[src/rtl/btb_update_queue.sv]
// Filters resolved taken branches that need a BTB write, buffers them in a
// circular FIFO and drains up to two per cycle without same-set collisions.
module btb_update_queue #(
  parameter int DEPTH    = 8,
  parameter int BTB_SIZE = 32
) (
  input  logic                     clock,
  input  logic                     reset,
  input  logic                     in1_valid,
  input  logic [63:0]              in1_pc,
  input  logic                     in1_taken,
  input  logic [63:0]              in1_target,
  input  logic                     in1_pred_valid,
  input  logic [63:0]              in1_pred_target,
  input  logic                     in2_valid,
  input  logic [63:0]              in2_pc,
  input  logic                     in2_taken,
  input  logic [63:0]              in2_target,
  input  logic                     in2_pred_valid,
  input  logic [63:0]              in2_pred_target,
  output logic                     in_ready,
  output logic [63:0]              pc_idx1,
  output logic [63:0]              target_pc1,
  output logic                     target_pc1_valid,
  output logic [63:0]              pc_idx2,
  output logic [63:0]              target_pc2,
  output logic                     target_pc2_valid,
  output logic [$clog2(DEPTH):0]   count
);
  localparam int DATA_W = 64;
  localparam int PTR_W  = $clog2(DEPTH);
  localparam int CNT_W  = PTR_W + 1;
  localparam int SET_W  = $clog2(BTB_SIZE);
  localparam logic [CNT_W-1:0] READY_MAX = CNT_W'(DEPTH - 2);
  localparam logic [CNT_W-1:0] FULL_CNT  = CNT_W'(DEPTH);

  logic [DATA_W-1:0] pc_q  [DEPTH];
  logic [DATA_W-1:0] tgt_q [DEPTH];
  logic [DEPTH-1:0]  vld_q;
  logic [PTR_W-1:0]  head, tail, head_nx1, tail_wr2;
  logic              need1, need2, dup, en1, en2, deq1, deq2;
  logic [1:0]        enq_num, deq_num;
  logic [CNT_W-1:0]  count_next;

  function automatic logic [SET_W-1:0] set_of(input logic [DATA_W-1:0] pc);
    return pc[SET_W+1:2];
  endfunction

  function automatic logic needs_update(input logic v, input logic taken,
                                        input logic pred_v,
                                        input logic [DATA_W-1:0] target,
                                        input logic [DATA_W-1:0] pred_target);
    return v && taken && (!pred_v || (pred_target != target));
  endfunction

  // Enqueue side: filter, collapse same-PC pairs, all-or-nothing acceptance
  assign in_ready = (count <= READY_MAX);
  assign need1    = needs_update(in1_valid, in1_taken, in1_pred_valid, in1_target, in1_pred_target);
  assign need2    = needs_update(in2_valid, in2_taken, in2_pred_valid, in2_target, in2_pred_target);
  assign dup      = need1 && need2 && (in1_pc == in2_pc);
  assign en1      = in_ready && need1 && !dup;
  assign en2      = in_ready && need2;
  assign enq_num  = {1'b0, en1} + {1'b0, en2};
  assign tail_wr2 = tail + PTR_W'(en1);

  // Dequeue side: purely from registered state, second port blocked on set clash
  assign head_nx1 = head + PTR_W'(1);
  assign deq1     = (count != '0) && vld_q[head];
  assign deq2     = (count >= CNT_W'(2)) && vld_q[head_nx1] &&
                    (set_of(pc_q[head]) != set_of(pc_q[head_nx1]));
  assign deq_num  = {1'b0, deq1} + {1'b0, deq2};
  assign count_next = count + CNT_W'(enq_num) - CNT_W'(deq_num);

  assign target_pc1_valid = deq1;
  assign pc_idx1          = deq1 ? pc_q[head]      : '0;
  assign target_pc1       = deq1 ? tgt_q[head]     : '0;
  assign target_pc2_valid = deq2;
  assign pc_idx2          = deq2 ? pc_q[head_nx1]  : '0;
  assign target_pc2       = deq2 ? tgt_q[head_nx1] : '0;

  always_ff @(posedge clock) begin
    if (reset) begin
      head  <= '0;
      tail  <= '0;
      count <= '0;
      vld_q <= '0;
    end else begin
      assert (count_next <= FULL_CNT);
      head  <= head + PTR_W'(deq_num);
      tail  <= tail + PTR_W'(enq_num);
      count <= count_next;
      // Dequeue slots never alias the enqueue slots since two slots stay free
      if (deq1) vld_q[head]     <= 1'b0;
      if (deq2) vld_q[head_nx1] <= 1'b0;
      if (en1)  vld_q[tail]     <= 1'b1;
      if (en2)  vld_q[tail_wr2] <= 1'b1;
    end
  end

  always_ff @(posedge clock) begin
    if (en1) begin
      pc_q[tail]  <= in1_pc;
      tgt_q[tail] <= in1_target;
    end
    if (en2) begin
      pc_q[tail_wr2]  <= in2_pc;
      tgt_q[tail_wr2] <= in2_target;
    end
  end
endmodule

[config.mk]
export PLATFORM = asap7
export DESIGN_NAME = btb_update_queue
export DESIGN_NICKNAME = d
export VERILOG_FILES = /design/src/rtl/btb_update_queue.sv
export SDC_FILE = /design/constraint.sdc
export NUM_CORES = 2
export LEC_CHECK = 0
export BUFFER_PORTS_ARGS = -buffer_cell BUFx2_ASAP7_75t_R
export CORE_UTILIZATION = 28
export CORNER = TC
export DETAILED_ROUTE_END_ITERATION = 10
export PLACE_DENSITY = 0.48
export REMOVE_ABC_BUFFERS = 1
export SLEW_MARGIN = 25
export SYNTH_ARGS = -nofsm -noshare
export SYNTH_HDL_FRONTEND = slang
export SYNTH_SLANG_ARGS = --single-unit
[constraint.sdc]
# times in ps, capacitances in fF
create_clock -name clock -period 1428 [get_ports clock]
set_input_delay 428.4 -clock clock [delete_from_list [all_inputs] [get_ports clock]]
set_output_delay 428.4 -clock clock [all_outputs]
set_load 0.5 [all_outputs]
[asap7_excerpts/config.mk]
# Excerpt of asap7/config.mk
# A value set with ?= is a default, which the design's own settings replace.
export DONT_USE_CELLS          = *x1p*_ASAP7* *xp*_ASAP7*
export DONT_USE_CELLS          += SDF* ICG*
export IO_PLACER_H             ?= M4
export IO_PLACER_V             ?= M5
export MIN_ROUTING_LAYER       ?= M2
export MIN_CLK_ROUTING_LAYER   ?= M4
export MAX_ROUTING_LAYER       ?= M7
[asap7_excerpts/tech.lef]
# Excerpt of asap7/lef/asap7_tech_1x_201209.lef
LAYER M2
  TYPE ROUTING ;
  DIRECTION HORIZONTAL ;
  WIDTH 0.018 ;
  PITCH 0.045 0.036 ;
END M2
LAYER M3
  TYPE ROUTING ;
  DIRECTION VERTICAL ;
  PITCH 0.036 ;
  WIDTH 0.018 ;
END M3
LAYER M4
  TYPE ROUTING ;
  DIRECTION HORIZONTAL ;
  PITCH 0.048 ;
  WIDTH 0.024 ;
END M4
LAYER M5
  TYPE ROUTING ;
  DIRECTION VERTICAL ;
  PITCH 0.048 ;
  WIDTH 0.024 ;
END M5
LAYER M6
  TYPE ROUTING ;
  DIRECTION HORIZONTAL ;
  PITCH 0.064 ;
  WIDTH 0.032 ;
END M6
LAYER M7
  TYPE ROUTING ;
  DIRECTION VERTICAL ;
  PITCH 0.064 ;
  WIDTH 0.032 ;
  TYPE ROUTING ;
  DIRECTION VERTICAL ;
END M7
# Excerpt of asap7/lef/asap7sc7p5t_28_R_1x_220121a.lef
SITE asap7sc7p5t
  CLASS CORE ;
  SIZE 0.054 BY 0.270 ;
END asap7sc7p5t
[asap7_excerpts/setRC.tcl]
# Excerpt of asap7/setRC.tcl
# kohm/um and fF/um, for estimates until the routed wires are extracted.
set_layer_rc -layer M2 -resistance 4.62311E-02 -capacitance 1.84542E-01
set_layer_rc -layer M3 -resistance 3.63251E-02 -capacitance 1.53955E-01
set_layer_rc -layer M4 -resistance 2.03083E-02 -capacitance 1.89434E-01
set_layer_rc -layer M5 -resistance 1.93005E-02 -capacitance 1.71593E-01
set_layer_rc -layer M6 -resistance 1.18619E-02 -capacitance 1.76146E-01
set_layer_rc -layer M7 -resistance 1.25311E-02 -capacitance 1.47030E-01
set_wire_rc -signal -resistance 3.23151E-02 -capacitance 1.73323E-01
set_wire_rc -clock -resistance 5.13971E-02 -capacitance 1.44549E-01
[asap7_excerpts/cells.lib]
/* Excerpt of the cell library that the flow read, with its values unchanged. Cells: for some kinds
   of gate, the type with the most instances after synthesis. Some cells of the worst setup path
   after layout are included. Some of that path's arcs have their delay table, with only the index
   points near the path's slews and loads. Where several tables fit an arc's edges, the slowest sets
   its delay; tables that set no delay on this path are left out. Further tables are examples, with
   their first few index points only. Units and nominal conditions, the same in each file, are given
   once. Everything else is left out. */
/* asap7/lib/NLDM/asap7sc7p5t_AO_RVT_TT_nldm_211120.lib.gz */
library (asap7sc7p5t_AO_RVT_TT_nldm_211120) {
  delay_model : table_lookup;
  capacitive_load_unit (1,ff);
  leakage_power_unit : "1pW";
  time_unit : "1ps";
  voltage_unit : "1V";
  input_threshold_pct_fall : 50;
  input_threshold_pct_rise : 50;
  nom_temperature : 25;
  nom_voltage : 0.7;
  output_threshold_pct_fall : 50;
  output_threshold_pct_rise : 50;
  slew_lower_threshold_pct_fall : 10;
  slew_lower_threshold_pct_rise : 10;
  slew_upper_threshold_pct_fall : 90;
  slew_upper_threshold_pct_rise : 90;
  operating_conditions (PVT_0P7V_25C) {
    process : 1;
    temperature : 25;
    voltage : 0.7;
  }
  cell (AO21x1_ASAP7_75t_R) {
    area : 0.08748;
    leakage_power () {
      value : 121.333;
    }
    pin (Y) {
      direction : output;
      function : "(A1 * A2) + (B)";
    }
    pin (A1) {
      direction : input;
      capacitance : 0.556025;
    }
    pin (A2) {
      direction : input;
      capacitance : 0.57002;
    }
    pin (B) {
      direction : input;
      capacitance : 0.570737;
    }
  }
}
/* asap7/lib/NLDM/asap7sc7p5t_INVBUF_RVT_TT_nldm_220122.lib.gz */
library (asap7sc7p5t_INVBUF_RVT_TT_nldm_211120) {
  lu_table_template (delay_template_7x7_x1) {
    variable_1 : input_net_transition;
    variable_2 : total_output_net_capacitance;
  }
  cell (BUFx2_ASAP7_75t_R) {
    area : 0.0729;
    pin (Y) {
      direction : output;
      function : "A";
      timing () {
        related_pin : "A";
        timing_sense : positive_unate;
        timing_type : combinational;
        cell_rise (delay_template_7x7_x1) {
          index_1 ("20, 40");
          index_2 ("1.44, 2.88, 5.76");
          values ( \
            "22.2077, 25.515, 31.5351", \
            "27.6291, 31.04, 37.1229" \
          );
        }
      }
    }
    pin (A) {
      direction : input;
      capacitance : 0.534279;
    }
  }
  cell (INVx1_ASAP7_75t_R) {
    area : 0.04374;
    leakage_power () {
      value : 51.1588;
    }
    pin (Y) {
      direction : output;
      function : "!A";
    }
    pin (A) {
      direction : input;
      capacitance : 0.619928;
    }
  }
}
/* asap7/lib/NLDM/asap7sc7p5t_OA_RVT_TT_nldm_211120.lib.gz */
library (asap7sc7p5t_OA_RVT_TT_nldm_211120) {
  lu_table_template (delay_template_7x7_x1) {
    variable_1 : input_net_transition;
    variable_2 : total_output_net_capacitance;
  }
  cell (OA31x2_ASAP7_75t_R) {
    area : 0.2187;
    pin (Y) {
      direction : output;
      function : "(A1 * B1) + (A2 * B1) + (A3 * B1)";
      timing () {
        related_pin : "B1";
        timing_sense : positive_unate;
        timing_type : combinational;
        when : "(A1 * !A2 * !A3)";
        cell_rise (delay_template_7x7_x1) {
          index_1 ("10, 20, 40");
          index_2 ("11.52, 23.04, 46.08");
          values ( \
            "52.1558, 75.3088, 121.079", \
            "54.5222, 77.6727, 123.459", \
            "59.1363, 82.283, 128.078" \
          );
        }
      }
    }
    pin (A1) {
      direction : input;
      capacitance : 0.881756;
    }
    pin (A2) {
      direction : input;
      capacitance : 0.886317;
    }
    pin (A3) {
      direction : input;
      capacitance : 1.06364;
    }
    pin (B1) {
      direction : input;
      capacitance : 0.5018;
    }
  }
}
/* asap7/lib/NLDM/asap7sc7p5t_SEQ_RVT_TT_nldm_220123.lib */
library (asap7sc7p5t_SEQ_RVT_TT_nldm_220123) {
  lu_table_template (delay_template_7x7) {
    variable_1 : input_net_transition;
    variable_2 : total_output_net_capacitance;
  }
  power_lut_template (passive_power_template_7x1) {
    variable_1 : input_transition_time;
  }
  cell (DFFHQNx1_ASAP7_75t_R) {
    area : 0.2916;
    leakage_power () {
      value : 229.737;
    }
    pin (QN) {
      direction : output;
      function : "IQN";
    }
    pin (CLK) {
      direction : input;
      capacitance : 0.474736;
      internal_power () {
        when : "(!D * !QN)";
        fall_power (passive_power_template_7x1) {
          index_1 ("5, 10");
          values ( \
            "0.573837, 0.570405" \
          );
        }
      }
    }
    pin (D) {
      direction : input;
      capacitance : 0.558822;
    }
    ff (IQN,IQNN) {
      clocked_on : "CLK";
      next_state : "!D";
    }
  }
  cell (DFFHQNx3_ASAP7_75t_R) {
    area : 0.32076;
    pin (QN) {
      direction : output;
      function : "IQN";
      timing () {
        related_pin : "CLK";
        timing_sense : non_unate;
        timing_type : rising_edge;
        cell_fall (delay_template_7x7) {
          index_1 ("10, 20, 40");
          index_2 ("11.52, 23.04, 46.08");
          values ( \
            "92.085, 109.699, 138.738", \
            "95.4134, 113.024, 142.064", \
            "101.099, 118.714, 147.756" \
          );
        }
      }
    }
    pin (CLK) {
      direction : input;
      capacitance : 0.475262;
    }
    pin (D) {
      direction : input;
      capacitance : 0.55868;
    }
    ff (IQN,IQNN) {
      clocked_on : "CLK";
      next_state : "!D";
    }
  }
}
/* asap7/lib/NLDM/asap7sc7p5t_SIMPLE_RVT_TT_nldm_211120.lib.gz */
library (asap7sc7p5t_SIMPLE_RVT_TT_nldm_211120) {
  lu_table_template (delay_template_7x7_x1) {
    variable_1 : input_net_transition;
    variable_2 : total_output_net_capacitance;
  }
  cell (AND3x1_ASAP7_75t_R) {
    area : 0.08748;
    pin (Y) {
      direction : output;
      function : "(A * B * C)";
      timing () {
        related_pin : "C";
        timing_sense : positive_unate;
        timing_type : combinational;
        cell_rise (delay_template_7x7_x1) {
          index_1 ("10, 20, 40");
          index_2 ("1.44, 2.88, 5.76");
          values ( \
            "28.0267, 34.4878, 46.3021", \
            "29.7683, 36.2138, 48.0218", \
            "32.7618, 39.3041, 51.1692" \
          );
        }
      }
    }
    pin (A) {
      direction : input;
      capacitance : 0.589755;
    }
    pin (B) {
      direction : input;
      capacitance : 0.553015;
    }
    pin (C) {
      direction : input;
      capacitance : 0.55229;
    }
  }
  cell (NAND2x1_ASAP7_75t_R) {
    area : 0.08748;
    leakage_power () {
      value : 91.2355;
    }
    pin (Y) {
      direction : output;
      function : "(!A) + (!B)";
    }
    pin (A) {
      direction : input;
      capacitance : 0.990183;
    }
    pin (B) {
      direction : input;
      capacitance : 0.990331;
    }
  }
}
# The excerpt's cells in the synthesized netlist
# synth_cells_by_type
lib_cell	n	total_area_um2
DFFHQNx1	1042	303.847
INVx1	1012	44.265
NAND2x1	895	78.295
AO21x1	864	75.583
BUFx2	727	52.998
AND3x1	281	24.582
OA31x2	1	0.219
types not in the excerpt (34)	3023	368.582
all cells	7845	948.371

# Cell delays on the worst setup path of the routed design
# Loads are pin plus wire capacitance. Wire resistance can move a delay away from a plain table lookup.
# layout_launch
kind	flip-flop to output port
launch_clock_arrival_ps	111.2
# layout_path_arcs
lib_cell	pins	edge_in_out	input_wire_delay_ps	input_slew_ps	fanout	output_load_fF	arc_delay_ps
DFFHQNx3	CLK to QN	rise to fall	0.0	15.1	32	34.94	117.1
INVx3	A to Y	fall to rise	17.4	129.7	13	19.52	65.5
XNOR2x2	A to Y	rise to rise	1.9	98.9	33	38.43	104.9
BUFx3	A to Y	rise to rise	8.0	192.0	22	25.61	72.8
OA211x2	A1 to Y	rise to rise	0.9	89.6	1	1.19	45.2
OA31x2	B1 to Y	rise to rise	0.2	14.9	11	17.06	62.4
BUFx12f	A to Y	rise to rise	1.9	86.0	15	20.60	32.7
BUFx3	A to Y	rise to rise	18.5	63.0	25	21.69	44.1
BUFx3	A to Y	rise to rise	28.4	112.6	6	7.59	45.6
AND3x1	C to Y	rise to rise	1.4	29.8	1	2.88	37.4
BUFx2	A to Y	rise to rise	0.7	31.8	1	0.91	24.1
# layout_path_end
arrival_ps	842.5
required_ps	999.6
setup_slack_ps	157.1

==> Flow_metrics.wiki <==
{| class="wikitable"
! Metric !! Value
|-
| Run status || finished with violations
|-
| Violations in the final reports || max-slew violations
|-
| Setup clock skew after layout || 9.66 ps
|-
| Fill cell count || 15461
|-
| Number of cells after detailed placement || 8526
|-
| Slowest cell delay on critical path || 117 ps
|-
| Register bit count reported by yosys || 1042
|-
| Post-Synthesis Mean Instance Area || 0.121 um2
|-
| Vias in the first global route || 70618
|-
| Number of standard cells in the final layout excluding fillers || 8690
|-
| Input/output buffers || 654
|-
| Post-synth design cell area || 948 um2
|-
| Area delta synth->final || 8.63%
|-
| Maximum number of buffers from clock root to sink || 4
|-
| Height of the chip || approximately 60 um
|-
| Full die area || 3620 um2
|-
| Final Net Count || 8389
|-
| Slowest cell on crit path || DFFHQNx3_ASAP7_75t_R
|-
| Clock root cell || BUFx16f_ASAP7_75t_R
|-
| Critical Path, Cell by Cell || INVx3, XNOR2x2, BUFx3, OA211x2, OA31x2, BUFx12f, BUFx3, BUFx3, AND3x1, BUFx2
|-
| Number of different library cells in the post-synthesis netlist || around 40
|-
| Fraction of layout cells with a size suffix above 1 || 35.5%
|-
| Crit path kind || reg -> out
|-
| Minimum clock period after layout || 1271 ps
|-
| TritonCTS clock tree || done
|-
| Top delay family on crit path || buffers and inverters
|-
| # rows || 215
|-
| Initial cell density of the core || 28.1%
|-
| Count of hold-fix buffers inserted at cts || 0
|-
| Via total after detailed routing || 84010
|-
| IR drop worst, VDD || roughly 1.3 mV
|-
| Die Width || approximately 60 um
|-
| Minimum hold slack || 65.3 ps
|-
| Critical path peak fanout || 33
|-
| Core footprint || ~3400 um2
|-
| Number of clock sinks || 1042
|-
| Total Routed Length || 39800 um
|-
| Number of buffers added by the clock tree synthesis step || 73
|-
| Gp weighted congestion || 0.580
|-
| Critical Path Source Type || flip-flop
|-
| Insertion delay to the later sink of the worst-skew pair || 116 ps
|-
| Pin count of the biggest net entering global routing || 154
|-
| Worst slew pin tran || 323 ps
|-
| Wirelength per Cell || about 4.6 um
|-
| Overall power || 4700 uW
|-
| Count of boundary I/O pins || between 600 and 700
|-
| Post-CTS repair timing setup buffer count || 0
|-
| Most frequent cell on the critical path || BUFx3_ASAP7_75t_R
|-
| Setup repair after global routing missed its margin || false
|-
| Worst Hold Class || reg -> reg
|-
| Resize count post-CTS || 0
|-
| Count of endpoints failing hold in the final timing report || 0
|-
| Crit path required time || 1000 ps
|-
| Max-Cap Viols || 0
|-
| Max-slew headroom at the worst pin || -0.869%
|-
| Iteration-0 DRC count of the detailed router || approximately 2400
|-
| Post-detailed-route DRC marker count || 0
|-
| Half-perimeter wire length after detailed placement || 24600 um
|-
| Leak pwr || 0.994 uW
|-
| Aggregate global-route resource usage || 12.5%
|-
| Synthesized netlist cell count || slightly below 8000
|-
| Number of antenna cells inserted || 0
|-
| Crit path arrival time || 843 ps
|-
| Power per cell area || 4560 nW/um2
|-
| Synth async-reset ratio || 0%
|-
| Max Transition Viols Final || 11
|-
| Drt first pass iters || 7
|-
| Sequential-to-total area share from yosys stat || between 30% and 40%
|-
| Deepest level of the CTS H-tree || 3
|-
| Clock slew seen by the registers of the worst setup and hold paths || 15 ps
|-
| Highest clock rate || 0.787 GHz
|-
| Global-route wire length before repair || 52900 um
|-
| Final global-route overflow total || 0
|-
| Setup violators final || 0
|-
| Final clock period utilization by the worst path || 89.0%
|-
| Antenna-violating nets left || 0
|-
| Util after Layout || 30.5%
|-
| Combined buffer and inverter count along the critical path || 6
|-
| Primary FF master, synth || DFFHQNx1_ASAP7_75t_R
|-
| Number of warnings printed during yosys synthesis || 1
|-
| Setup crit end kind || output port
|-
| Average vias per placed instance || 9.67
|}
synth_stat cells (6+ instances only):
cell type / instances / area share (%)
DFFHQNx1_ASAP7_75t_R: 1042 / 32
INVx1_ASAP7_75t_R: 1012 / 4.7
NAND2x1_ASAP7_75t_R: 895 / 8.3
AO21x1_ASAP7_75t_R: 864 / 8.0
BUFx2_ASAP7_75t_R: 727 / 5.6
OA211x2_ASAP7_75t_R: 717 / 8.8
OA21x2_ASAP7_75t_R: 560 / 6.0
AO22x1_ASAP7_75t_R: 554 / 7.7
AND3x1_ASAP7_75t_R: 281 / 2.6
AO221x2_ASAP7_75t_R: 200 / 3.4
AND2x2_ASAP7_75t_R: 150 / 1.4
OR3x1_ASAP7_75t_R: 147 / 1.4
OR5x1_ASAP7_75t_R: 141 / 1.7
XOR2x2_ASAP7_75t_R: 124 / 2.1
AO221x1_ASAP7_75t_R: 68 / 1.0
OA222x2_ASAP7_75t_R: 59 / 1.1
OR4x1_ASAP7_75t_R: 43 / 0.46
OAI22x1_ASAP7_75t_R: 42 / 0.65
AOI221x1_ASAP7_75t_R: 28 / 0.60
BUFx3_ASAP7_75t_R: 27 / 0.25
BUFx6f_ASAP7_75t_R: 25 / 0.38
OA22x2_ASAP7_75t_R: 24 / 0.37
AO222x2_ASAP7_75t_R: 20 / 0.37
OAI21x1_ASAP7_75t_R: 20 / 0.25
NOR2x1_ASAP7_75t_R: 17 / 0.16
AOI21x1_ASAP7_75t_R: 12 / 0.15
AND4x1_ASAP7_75t_R: 8 / 0.086
AO32x1_ASAP7_75t_R: 6 / 0.074
cells in the final DEF (no fill, tap or decap), types with 17 or more instances in the layout:
| master | n |
|---|---|
| OA21x2_ASAP7_75t_R | 560 |
| OA22x2_ASAP7_75t_R | 24 |
| BUFx24_ASAP7_75t_R | 89 |
| BUFx10_ASAP7_75t_R | 17 |
| NAND2x1_ASAP7_75t_R | 895 |
| AO221x2_ASAP7_75t_R | 200 |
| DFFHQNx1_ASAP7_75t_R | 1038 |
| OA211x2_ASAP7_75t_R | 717 |
| AO22x1_ASAP7_75t_R | 554 |
| AO222x2_ASAP7_75t_R | 20 |
| AND3x1_ASAP7_75t_R | 281 |
| BUFx6f_ASAP7_75t_R | 54 |
| AO21x1_ASAP7_75t_R | 864 |
| BUFx3_ASAP7_75t_R | 90 |
| OAI22x1_ASAP7_75t_R | 42 |
| OA222x2_ASAP7_75t_R | 59 |
| INVx1_ASAP7_75t_R | 1009 |
| OR3x1_ASAP7_75t_R | 147 |
| OAI21x1_ASAP7_75t_R | 20 |
| AOI221x1_ASAP7_75t_R | 28 |
| AND2x2_ASAP7_75t_R | 150 |
| OR4x1_ASAP7_75t_R | 43 |
| BUFx2_ASAP7_75t_R | 663 |
| AO221x1_ASAP7_75t_R | 68 |
| NOR2x1_ASAP7_75t_R | 17 |
| OR5x1_ASAP7_75t_R | 141 |
| XOR2x2_ASAP7_75t_R | 124 |
| BUFx16f_ASAP7_75t_R | 33 |
registers in the layout (all words and copies together) (netlist names):
name and count:
count 4, head 3, pc_q 512, tail 3, tgt_q 512, vld_q 8
report_power, final:
group	switching [uW]	total (uW)	internal, uW
logic	1020	2100	1080
clock network	358	946	589
registers	205	1650	1440
total	1580	4700	3110
logic make-up after synthesis:
logic type               count (synthesis)  share of synthesized area, %
flip-flops                            1042                          32.0
adder cells (fa/ha/maj)                  4                        0.0861
AND/OR/NAND/NOR                       1693                          16.2
buffers and inverters                 1796                          10.9
AO/OA/AOI/OAI                         3182                          38.6
XOR/XNOR                               128                          2.16
final cells by class:
cell class	count	area, um2	area share, %
sequential	1042	304	29.5
inverter	1013	44.4	4.31
clock buffer	109	37.5	3.64
timing repair buffer	856	83.0	8.05
tap	647	18.9	1.83
clock inverter	16	1.81	0.175
multi-input combinational	5007	541	52.5
stage by stage:
step | setup WS [ps] | setup TNS [ps] | area, um2
6_report | 157 | 0 | 1030
5_1_grt | 120 | 0 | 1030
4_1_cts | 146 | 0 | 1020
3_5_place_dp | 279 | 0 | 978
3_3_place_gp | 233 | 0 | 972
2_1_floorplan | -8064 | -2585920 | 889
worst min-delay path: stages, from the launching register on:
cell and delay [ps]:
DFFHQNx1_ASAP7_75t_R 51, AO21x1_ASAP7_75t_R 19, AOI21x1_ASAP7_75t_R 9
final timing paths:
| check | endpoint | startpoint | slack (ps) | cells after the start |
|---|---|---|---|---|
| worst min register to register | vld_q[5] | vld_q[5] | 65 | 2 |
| worst max-delay path | pc_idx2[4] | head[2] | 157 | 10 |
| worst max register to register | count[2] | head[2] | 472 | 14 |
| worst min-delay path | vld_q[5] | vld_q[5] | 65 | 2 |
routing by layer:
metal  share of wire (%)  wire [um]  vias to the layer above  GRT usage (%)
M5                   2.7       1090                       19           2.20
M3                    46      18400                     6949           24.9
M6                 0.073         29                        2         0.0590
M1                     -          -                    28404              -
M2                    38      15200                    47998           29.4
M7                0.0075          3                        -              0
M4                    13       5000                      638           4.28
Power figures use the tool's default switching activity.
